$ cat src/rtl/tomasulo_core_if.sv
// Fetch, instruction-memory programming and commit signals of tomasulo_core.
interface tomasulo_core_if #(
  parameter int DATA_W = 16
);
  logic              [3:0] pc;
  logic                    imem_we;
  logic              [3:0] imem_addr;
  logic             [15:0] imem_data;
  logic                    stall;
  logic                    commit_valid;
  logic              [3:0] commit_reg;
  logic       [DATA_W-1:0] commit_value;

  modport master (
    output pc, imem_we, imem_addr, imem_data,
    input  stall, commit_valid, commit_reg, commit_value
  );

  modport slave (
    input  pc, imem_we, imem_addr, imem_data,
    output stall, commit_valid, commit_reg, commit_value
  );
endinterface

$ cat src/rtl/tomasulo_core.sv
// Single-issue Tomasulo core: 8-entry ROB, 3 add + 3 mul reservation stations,
// one non-pipelined adder and multiplier sharing one CDB, in-order commit.
module tomasulo_core #(
  parameter int DATA_W  = 16,
  parameter int ADD_LAT = 2,
  parameter int MUL_LAT = 4
) (
  input  logic           clk1,
  input  logic           rst,
  tomasulo_core_if.slave bus
);
  localparam int NRS = 3;  // stations per unit: add at 0..2, mul at 3..5
  typedef logic [DATA_W-1:0] word_t;

  logic [15:0] imem [16];
  word_t       regbank [16];
  logic [3:0]  status [16];

  logic        rob_busy [8];
  logic        rob_ready [8];
  logic [3:0]  rob_dest [8];
  word_t       rob_value [8];
  logic [2:0]  head, tail;
  logic [3:0]  count;

  logic        rs_busy [2*NRS];
  logic        rs_sub [2*NRS];
  word_t       rs_vj [2*NRS];
  word_t       rs_vk [2*NRS];
  logic [3:0]  rs_qj [2*NRS];
  logic [3:0]  rs_qk [2*NRS];
  logic [3:0]  rs_tag [2*NRS];

  logic        fu_busy [2];
  logic [2:0]  fu_cnt [2];
  logic [3:0]  fu_tag [2];
  word_t       fu_res [2];
  logic [1:0]  fu_done, fu_grant;
  logic [1:0]  free_ok, rdy_ok;
  logic [2:0]  free_idx [2];
  logic [2:0]  rdy_idx [2];

  logic        cdb_valid;
  logic [3:0]  cdb_tag;
  logic [2:0]  cdb_idx;
  word_t       cdb_value;

  logic [15:0] instr;
  logic [3:0]  opc, rd;
  logic [3:0]  src [2];
  logic [3:0]  st_tag [2];
  logic [2:0]  st_idx [2];
  word_t       op_val [2];
  logic [3:0]  op_q [2];
  logic        is_add, is_mul, stall, do_issue, do_commit;
  logic [2:0]  issue_rs;
  logic [3:0]  new_tag, head_tag;

  assign instr  = imem[bus.pc];
  assign opc    = instr[15:12];
  assign rd     = instr[11:8];
  assign src[0] = instr[7:4];
  assign src[1] = instr[3:0];
  assign is_add = (opc == 4'd1) || (opc == 4'd2);
  assign is_mul = (opc == 4'd3);

  for (genvar gi = 0; gi < 2; gi++) begin : g_fu
    assign fu_done[gi] = fu_busy[gi] && (fu_cnt[gi] == 3'd0);
  end

  // Multiplier owns the CDB on a tie; the adder keeps its result for a later edge.
  assign fu_grant[1] = fu_done[1];
  assign fu_grant[0] = fu_done[0] && !fu_done[1];
  assign cdb_valid   = fu_done[0] || fu_done[1];
  assign cdb_tag     = fu_done[1] ? fu_tag[1] : fu_tag[0];
  assign cdb_value   = fu_done[1] ? fu_res[1] : fu_res[0];
  assign cdb_idx     = 3'(cdb_tag - 4'd1);

  always_comb begin
    for (int u = 0; u < 2; u++) begin
      free_ok[u]  = 1'b0;
      free_idx[u] = '0;
      rdy_ok[u]   = 1'b0;
      rdy_idx[u]  = '0;
      for (int i = NRS - 1; i >= 0; i--) begin
        if (!rs_busy[u*NRS+i]) begin
          free_ok[u]  = 1'b1;
          free_idx[u] = 3'(u*NRS+i);
        end
        if (rs_busy[u*NRS+i] && rs_qj[u*NRS+i] == 4'd0 && rs_qk[u*NRS+i] == 4'd0) begin
          rdy_ok[u]  = 1'b1;
          rdy_idx[u] = 3'(u*NRS+i);
        end
      end
    end
  end

  // Operand source priority: register bank, finished ROB entry, same-edge CDB, else wait on tag.
  for (genvar gi = 0; gi < 2; gi++) begin : g_opnd
    assign st_tag[gi] = status[src[gi]];
    assign st_idx[gi] = 3'(st_tag[gi] - 4'd1);
    always_comb begin
      op_val[gi] = '0;
      op_q[gi]   = 4'd0;
      if (st_tag[gi] == 4'd0)
        op_val[gi] = regbank[src[gi]];
      else if (rob_ready[st_idx[gi]])
        op_val[gi] = rob_value[st_idx[gi]];
      else if (cdb_valid && cdb_tag == st_tag[gi])
        op_val[gi] = cdb_value;
      else
        op_q[gi] = st_tag[gi];
    end
  end

  assign stall     = (is_add && (!free_ok[0] || count == 4'd8)) ||
                     (is_mul && (!free_ok[1] || count == 4'd8));
  assign bus.stall = stall;
  assign do_issue  = (is_add || is_mul) && !stall;
  assign issue_rs  = is_mul ? free_idx[1] : free_idx[0];
  assign new_tag   = {1'b0, tail} + 4'd1;
  assign head_tag  = {1'b0, head} + 4'd1;
  assign do_commit = rob_busy[head] && rob_ready[head];

  always_ff @(posedge clk1) begin
    if (bus.imem_we)
      imem[bus.imem_addr] <= bus.imem_data;
  end

  always_ff @(posedge clk1 or posedge rst) begin
    if (rst) begin
      for (int k = 0; k < 16; k++) begin
        regbank[k] <= word_t'(k);
        status[k]  <= '0;
      end
      for (int k = 0; k < 8; k++) begin
        rob_busy[k]  <= 1'b0;
        rob_ready[k] <= 1'b0;
        rob_dest[k]  <= '0;
        rob_value[k] <= '0;
      end
      for (int k = 0; k < 2*NRS; k++) begin
        rs_busy[k] <= 1'b0;
        rs_sub[k]  <= 1'b0;
        rs_vj[k]   <= '0;
        rs_vk[k]   <= '0;
        rs_qj[k]   <= '0;
        rs_qk[k]   <= '0;
        rs_tag[k]  <= '0;
      end
      for (int u = 0; u < 2; u++) begin
        fu_busy[u] <= 1'b0;
        fu_cnt[u]  <= '0;
        fu_tag[u]  <= '0;
        fu_res[u]  <= '0;
      end
      head             <= '0;
      tail             <= '0;
      count            <= '0;
      bus.commit_valid <= 1'b0;
      bus.commit_reg   <= '0;
      bus.commit_value <= '0;
    end else begin
      if (cdb_valid) begin
        rob_value[cdb_idx] <= cdb_value;
        rob_ready[cdb_idx] <= 1'b1;
        for (int i = 0; i < 2*NRS; i++) begin
          if (rs_busy[i] && rs_qj[i] == cdb_tag) begin
            rs_qj[i] <= '0;
            rs_vj[i] <= cdb_value;
          end
          if (rs_busy[i] && rs_qk[i] == cdb_tag) begin
            rs_qk[i] <= '0;
            rs_vk[i] <= cdb_value;
          end
        end
      end

      for (int u = 0; u < 2; u++) begin
        if (fu_busy[u]) begin
          if (fu_cnt[u] != 3'd0)
            fu_cnt[u] <= fu_cnt[u] - 3'd1;
          else if (fu_grant[u])
            fu_busy[u] <= 1'b0;
        end else if (rdy_ok[u]) begin
          fu_busy[u]          <= 1'b1;
          fu_tag[u]           <= rs_tag[rdy_idx[u]];
          rs_busy[rdy_idx[u]] <= 1'b0;
          if (u == 0) begin
            fu_cnt[u] <= 3'(ADD_LAT - 1);
            fu_res[u] <= rs_sub[rdy_idx[u]] ? rs_vj[rdy_idx[u]] - rs_vk[rdy_idx[u]]
                                            : rs_vj[rdy_idx[u]] + rs_vk[rdy_idx[u]];
          end else begin
            fu_cnt[u] <= 3'(MUL_LAT - 1);
            fu_res[u] <= rs_vj[rdy_idx[u]] * rs_vk[rdy_idx[u]];
          end
        end
      end

      bus.commit_valid <= do_commit;
      if (do_commit) begin
        regbank[rob_dest[head]] <= rob_value[head];
        rob_busy[head]          <= 1'b0;
        rob_ready[head]         <= 1'b0;
        if (status[rob_dest[head]] == head_tag)
          status[rob_dest[head]] <= '0;
        head             <= head + 3'd1;
        bus.commit_reg   <= rob_dest[head];
        bus.commit_value <= rob_value[head];
      end

      // Issue is applied after commit so a newer rename of the same register wins.
      if (do_issue) begin
        rob_busy[tail]    <= 1'b1;
        rob_ready[tail]   <= 1'b0;
        rob_dest[tail]    <= rd;
        status[rd]        <= new_tag;
        tail              <= tail + 3'd1;
        rs_busy[issue_rs] <= 1'b1;
        rs_sub[issue_rs]  <= (opc == 4'd2);
        rs_vj[issue_rs]   <= op_val[0];
        rs_qj[issue_rs]   <= op_q[0];
        rs_vk[issue_rs]   <= op_val[1];
        rs_qk[issue_rs]   <= op_q[1];
        rs_tag[issue_rs]  <= new_tag;
      end

      count <= count + {3'b000, do_issue} - {3'b000, do_commit};
    end
  end
endmodule

$ cat src/flat_wrapper.sv
// flat-port wrapper written by rule: the top's interface ports become plain ports
module tomasulo_core_flat 
#(
  parameter int DATA_W  = 16,
  parameter int ADD_LAT = 2,
  parameter int MUL_LAT = 4
)
  (clk1, rst, bus_pc, bus_imem_we, bus_imem_addr, bus_imem_data, bus_stall, bus_commit_valid, bus_commit_reg, bus_commit_value);
  tomasulo_core_if #(.DATA_W(DATA_W)) bus_i ();
  input  logic clk1;
  input  logic rst;
  input wire logic [$bits(bus_i.pc)-1:0] bus_pc;
  input wire logic [$bits(bus_i.imem_we)-1:0] bus_imem_we;
  input wire logic [$bits(bus_i.imem_addr)-1:0] bus_imem_addr;
  input wire logic [$bits(bus_i.imem_data)-1:0] bus_imem_data;
  output wire logic [$bits(bus_i.stall)-1:0] bus_stall;
  output wire logic [$bits(bus_i.commit_valid)-1:0] bus_commit_valid;
  output wire logic [$bits(bus_i.commit_reg)-1:0] bus_commit_reg;
  output wire logic [$bits(bus_i.commit_value)-1:0] bus_commit_value;
  assign bus_i.pc = bus_pc;
  assign bus_i.imem_we = bus_imem_we;
  assign bus_i.imem_addr = bus_imem_addr;
  assign bus_i.imem_data = bus_imem_data;
  assign bus_stall = bus_i.stall;
  assign bus_commit_valid = bus_i.commit_valid;
  assign bus_commit_reg = bus_i.commit_reg;
  assign bus_commit_value = bus_i.commit_value;
  tomasulo_core #(.DATA_W(DATA_W), .ADD_LAT(ADD_LAT), .MUL_LAT(MUL_LAT)) u_core (.clk1(clk1), .rst(rst), .bus(bus_i));
endmodule
$ cat config.mk
export PLATFORM = asap7
export DESIGN_NAME = tomasulo_core_flat
export DESIGN_NICKNAME = d
export VERILOG_FILES = /design/src/rtl/tomasulo_core_if.sv /design/src/rtl/tomasulo_core.sv /design/src/flat_wrapper.sv
export SDC_FILE = /design/constraint.sdc
export NUM_CORES = 2
export LEC_CHECK = 0
export BUFFER_PORTS_ARGS = -buffer_cell BUFx2_ASAP7_75t_R
export CAP_MARGIN = 20
export CELL_PAD_IN_SITES_DETAIL_PLACEMENT = 0
export CELL_PAD_IN_SITES_GLOBAL_PLACEMENT = 1
export CORE_ASPECT_RATIO = 0.6
export CORE_MARGIN = 2
export CORE_UTILIZATION = 56
export CORNER = BC
export CTS_CLUSTER_DIAMETER = 8
export CTS_CLUSTER_SIZE = 10
export DETAILED_ROUTE_END_ITERATION = 10
export PLACE_DENSITY_LB_ADDON = 0.1
export SLEW_MARGIN = 10
export SYNTH_ARGS = -nofsm -noshare
export SYNTH_HDL_FRONTEND = slang
export SYNTH_SLANG_ARGS = --single-unit
export TNS_END_PERCENT = 50
$ cat constraint.sdc
# times in ps, capacitances in fF
create_clock -name clk1 -period 4760 [get_ports clk1]
set_input_delay 238 -clock clk1 [delete_from_list [all_inputs] [get_ports clk1]]
set_output_delay 238 -clock clk1 [all_outputs]
set_load 5 [all_outputs]
# After elaboration in Yosys (flattened, before gate mapping)
# Memories as Yosys holds them, arrays and structs flattened.
# Cells that the tools add are included.
[word_totals]
register_bits = 851
ram_bits = 256
output_inout_bits = 22
wordCells = 476
n_memories = 1
[memory_table]
columns = ["memory", "depth", "word_bits", "read_ports", "rd_clocked_by_memory_dff", "wr", "line_no", "rtl"]
rows = [
  ["u_core.imem", 16, 16, 1, 0, 1, "tomasulo_core.sv:15", "logic [15:0] imem [16];"],
]
[op_classes]
add_sub_neg = 13
multipliers = 1
magnitude_cmp = 20
n_eq_ne = 21
mux = 197
bitwise_logic = 28
reduce_logical = 75
[op_table]
columns = ["op", "n"]
rows = [
  ["16-bit two-way mux", 41],
  ["96-bit two-way mux", 4],
  ["16-bit binary-select mux with 3-bit select", 7],
  ["256-bit bitwise mux", 1],
  ["96-bit bitwise mux", 2],
  ["64-bit two-way mux", 3],
  ["4-bit two-way mux", 35],
  ["16-bit binary-select mux with 4-bit select", 2],
  ["128-bit bitwise mux", 1],
  ["16-bit demux with 3-bit select", 2],
  ["24-bit two-way mux", 4],
  ["24-bit bitwise mux", 3],
  ["64-bit bitwise AND", 1],
  ["64-bit bitwise mux", 1],
  ["16-bit demux with 4-bit select", 1],
  ["64-bit inverter", 1],
  ["4-bit equality test", 15],
  ["4-bit zero test", 14],
  ["4-bit binary-select mux with 4-bit select", 3],
  ["1-bit logical AND", 41],
  ["8-bit two-way mux", 5],
  ["3-bit two-way mux", 13],
  ["1-bit two-way mux", 38],
  ["4-bit binary-select mux with 3-bit select", 3],
  ["other kinds (40)", 114],
]

# Depth between registers and ports, before layout
[logic_depth]
word_depth = 20
depth_mapped = 33
ltp_nobuf = 30

# Least setup slack after synthesis
# OpenSTA, ideal clock, no wires.
[synth_path]
path_kind = "flip-flop to flip-flop"
startpoint = "register u_core.rs_qj[5] (netlist bit)"
endpoint = "register u_core.fu_res[15] (netlist bit)"
setup_ps = 14.7
arrival_ps = 807.4
required_time_ps = 4745.3
setup_slack_ps = 3937.9
stages_incl_launch_ff = 30
path_buffers = 4
period_less_slack_ps = 822.1
path_cell_list = "DFFASRHQNx1 AND4x1 AND5x1 BUFx3 NOR3x1 BUFx2 AND2x2 AOI21x1 AO221x1 BUFx2 BUFx2 AND2x2 FAx1 FAx1 FAx1 INVx1 FAx1 FAx1 FAx1 XNOR2x2 XNOR2x2 XNOR2x2 XNOR2x2 XNOR2x2 XNOR2x2 XNOR2x2 XNOR2x2 XNOR2x2 XNOR2x2 OA21x2"
[synth_via]
elab_chain_len = 10
elab_cells_between_ends = 16
cone_classes = "mul: 1; mux: 10; bitwise: 1; reduce/logical: 4"
[synth_lines]
columns = ["element", "line_no", "rtl"]
rows = [
  ["from (decl)", "tomasulo_core.sv:30", "logic [3:0] rs_qj [2*NRS];"],
  ["from (signal, indexed assignment)", "tomasulo_core.sv:222", "rs_qj[issue_rs] <= op_q[0];"],
  ["4-bit zero test *", "tomasulo_core.sv:90", "if (rs_busy[u*NRS+i] && rs_qj[u*NRS+i] == 4'd0 && rs_qk[u*NRS+i] == 4'd0) begin"],
  ["1-bit logical AND * (2 in series)", "tomasulo_core.sv:90", ""],
  ["3-bit two-way mux (2 in series)", "tomasulo_core.sv:90", ""],
  ["3-bit inverter with 4-bit output (implied by the code)", "tomasulo_core.sv:195", "fu_res[u] <= rs_vj[rdy_idx[u]] * rs_vk[rdy_idx[u]];"],
  ["16-bit binary-select mux with 3-bit select", "tomasulo_core.sv:195", ""],
  ["16-bit two-way mux (implied by the code) (2 in series)", "tomasulo_core.sv:195", ""],
  ["16-bit by 16-bit multiplier with 16-bit output", "tomasulo_core.sv:195", ""],
  ["to (signal, indexed assignment)", "tomasulo_core.sv:191", "fu_res[u] <= rs_sub[rdy_idx[u]] ? rs_vj[rdy_idx[u]] - rs_vk[rdy_idx[u]]"],
  ["to (signal, indexed assignment)", "tomasulo_core.sv:195", ""],
  ["to (decl)", "tomasulo_core.sv:37", "word_t fu_res [2];"],
]
# Every way passes the cells marked *; elsewhere a longest branch is shown, timed or not. The select of a mux whose other input is x is not followed.
# A chain may end at the register's enable or synchronous reset.

# Final worst setup path
[layout_path]
startpoint = "input bus_pc[2]"
endpoint = "register u_core.rs_vk[24] (netlist bit)"
[layout_via]
elab_chain_len = 14
elab_cells_between_ends = 41
cone_classes = "add/sub: 1; order compare: 2; eq/ne: 4; mux: 20; bitwise: 3; reduce/logical: 10; memory: 1"
[layout_lines]
columns = ["element", "line_no", "rtl"]
rows = [
  ["from (decl)", "flat_wrapper.sv:12", "input wire logic [$bits(bus_i.pc)-1:0] bus_pc;"],
  ["memory read 16 x 16 bit *", "-", ""],
  ["4-bit inverter with 5-bit output (implied by the code)", "tomasulo_core.sv:100, tomasulo_core.sv:106", ""],
  ["4-bit binary-select mux with 4-bit select", "tomasulo_core.sv:100", "assign st_tag[gi] = status[src[gi]];"],
  ["4-bit two-way mux (implied by the code) (2 in series)", "tomasulo_core.sv:100", ""],
  ["3-bit by 1-bit subtractor with 3-bit output", "tomasulo_core.sv:101", "assign st_idx[gi] = 3'(st_tag[gi] - 4'd1);"],
  ["3-bit inverter with 4-bit output (implied by the code)", "tomasulo_core.sv:107, tomasulo_core.sv:108", ""],
  ["16-bit binary-select mux with 3-bit select / 1-bit binary-select mux with 3-bit select (equally long branches)", "tomasulo_core.sv:108, tomasulo_core.sv:107", ""],
  ["16-bit two-way mux (implied by the code) / 1-bit two-way mux (equally long branches) (2 in series)", "tomasulo_core.sv:108, tomasulo_core.sv:107", ""],
  ["16-bit two-way mux", "tomasulo_core.sv:107", "else if (rob_ready[st_idx[gi]])"],
  ["16-bit two-way mux", "tomasulo_core.sv:105", "if (st_tag[gi] == 4'd0)"],
  ["96-bit bitwise mux", "tomasulo_core.sv:223", "rs_vk[issue_rs] <= op_val[1];"],
  ["96-bit two-way mux *", "tomasulo_core.sv:213", "if (do_issue) begin"],
  ["to (signal, indexed assignment)", "tomasulo_core.sv:174", "rs_vk[i] <= cdb_value;"],
  ["to (signal, indexed assignment)", "tomasulo_core.sv:223", ""],
  ["to (decl)", "tomasulo_core.sv:29", "word_t rs_vk [2*NRS];"],
]
# Marks and branches as above.

==> impl_results.md <==
- Status: complete, but fails checks
- CP required: 4824 ps
- Netlist cell types: 53
- Clock Latency Late Sink: 105 ps
- Max Freq: 0.976 GHz
- Cts repair resizes: 0
- # nets final: 8,381
- Hold buffers post-CTS: 0
- Synth area leaders: DFFASRHQNx1, NAND2x1, DFFHQNx1
- Largest regs: u_core.imem (256), u_core.regbank (256), u_core.rob_value (128)
- Clock Root Buffer: BUFx16f
- # clock sinks: about 1,100
- Worst Skew: 28.6 ps
- Maximum root-to-sink buffer count: 3
- Yosys warns: 1
- CTS HTree Levels: 3
- Number of setup buffers added after CTS: 0
- Cell count after synthesis: just under 8,000
- PortBufs: 48
- Critical path origin: bus_pc[2]
- #FFs+latches synth: 1,104
- Area of the core: about 1800 sq um
- Largest net degree at the start of global routing: 121
- Final Critical Period: approximately 1000 ps
- DRT Pass-1 Iters: 5
- Drt wl/cell: about 3.6 microns
- CP Launch Type: input pin
- Final HPWL DP: just over 20,000 microns
- Top Ports: 49
- Sequential element share of the synthesized area: 0.379
- Syn avg cell area: 0.134 sq um
- CP Data Arrival Time: 1089 ps
- Fin Hold WS: 38.3 ps
- Async set-reset flop share out of synthesis: 0.768
- First-pass GRT wire length: 44,100 microns
- HP Start: u_core.rob_busy[7]
- Share of the synthesized area in the top cell type: 0.308
- Total congestion overflow: 0
- CTS buffer count: 120
- Crit path max fanout: 72
- Die Wd: 59.8 microns
- Register clock-pin slew on the reported worst setup and hold paths: 10 ps
- Area delta synth->final: 7.16%
- Total wire length: 31,200 microns
- FILL cells: approximately 9,700
- Failing checks: slew limit
- Class of the most critical setup path: input pin to flip-flop
- Worst hold path type: flip-flop to flip-flop
- DRT iter0 DRCs: 2,876
- Routability Congestion: 0.621
- Max Slew Vio Count: 2
- Core Rows: 123
- Placed Area: ~1100 sq um
- CP Capture Type: flip-flop
- Cell taking the most area after synthesis: DFFASRHQNx1
- Fin. Hold Viols: 0
- Share of layout cells above drive strength 1: 0.285
- Fin area: around 1100 sq um
- DIE AREA: between 2000 and 2500 sq um
- Number of global-route vias before repair: 68,000
- Setup Viol. Count Final: 0
- Routed vias: 81,700
- Max_cap viols: 0
- RSZ-0062 raised after global routing: false
- Ys flop type: DFFASRHQNx1
- Initial Utilization: 0.565
- Die H: 37.5 microns
- ANT cells: 0
- Vias per cell: 9.40
- Final period util: 0.215
- Detail Route Antenna Nets: 0
- Slew @ Worst Pin: 321 ps
- CTS tree: built
- GRT Total Usage: 0.161
- Fin Setup TNS: 0 ps
- Syn Std Cell Area: 1050 sq um
- FF-to-FF Start: u_core.rs_busy[2]
- Drc violations: 0
- Worst rel slew slack: -0.00160
## synth_stat cells (46+ instances only)
| library cell | n |
|---|---|
| AO221x1 | 111 |
| OA22x2 | 109 |
| AOI21x1 | 196 |
| AO32x1 | 61 |
| FAx1 | 83 |
| BUFx3 | 56 |
| NOR2x1 | 455 |
| OA21x2 | 564 |
| BUFx2 | 634 |
| AND2x2 | 398 |
| OAI21x1 | 72 |
| XNOR2x2 | 151 |
| OR3x1 | 216 |
| AND3x1 | 358 |
| XOR2x2 | 46 |
| AO21x1 | 830 |
| OR2x2 | 111 |
| OA211x2 | 500 |
| DFFASRHQNx1 | 848 |
| NAND2x1 | 909 |
| INVx1 | 490 |
| DFFHQNx1 | 256 |
## cells in the final DEF, fill, tap and decap left out, types with 151 or more instances in the layout
cell type,n
TIEHIx1,848
NOR2x1,455
XNOR2x2,151
OA211x2,500
DFFHQNx1,256
AND2x2,398
NAND2x1,908
OR3x1,216
OA21x2,564
DFFASRHQNx1,848
AOI21x1,196
AND3x1,358
INVx1,489
AO21x1,830
## layout make-up
cell class                 instances  area [sq um]  share of cell area
clock buffer                     161          55.6              0.0496
timing repair buffer             187          21.3              0.0190
sequential                      1104           396               0.354
multi-input combinational       5518           574               0.512
inverter                         492          21.6              0.0193
tie                              848          37.1              0.0331
tap                              371          10.8             0.00966
clock inverter                     7          3.88             0.00346
## path summary, 6_finish.rpt
kind | slack, ps | depth (start not counted) | to
setup / recovery | 3735 | 13 | u_core.rs_vk[24]
hold / removal | 38 | 1 | u_core.rob_busy[7]
setup reg to reg | 3745 | 23 | u_core.fu_res[15]
hold reg to reg | 38 | 1 | u_core.rob_busy[7]
max in group asynchronous | 4263 | 5 | u_core.fu_tag[7]
min in group asynchronous | 168 | 2 | u_core.regbank[100]
## metal layers
metal / global-route usage / wire [microns]
M2: 0.412 / 10900
M3: 0.286 / 13400
M4: 0.0778 / 6210
M5: 0.0222 / 683
M6: 0 / 25
M7: 0 / 0
## worst max-delay path: stages
cell and delay (ps):
BUFx2 49, INVx1 99, OR3x1 98, AO22x2 81
OA211x2 56, OA33x2 40, NAND2x2 38, XNOR2x1 62
OA211x2 64, AO22x1 64, OR3x1 38, AO32x1 40
AOI21x1 15
## per-stage QoR
stage	util	cells	worst slack [ps]
final	0.606	8688	3735
after global routing	0.606	8688	3734
after CTS	0.604	8676	3775
after detailed placement	0.572	8508	3696
after global placement	0.569	8484	3712
after floorplan	-	8668	2307
## kinds of logic after synthesis
kind of cell / share of synthesized area
compound gates: 0.281
simple gates: 0.217
buf+inv: 0.0721
flops: 0.379
xor+xnor: 0.0304
fa+ha+maj: 0.0204
other cells: 0.0000418
Power is not shown: default switching activity piles up to over one toggle a cycle in this logic, so the estimate is an artifact.
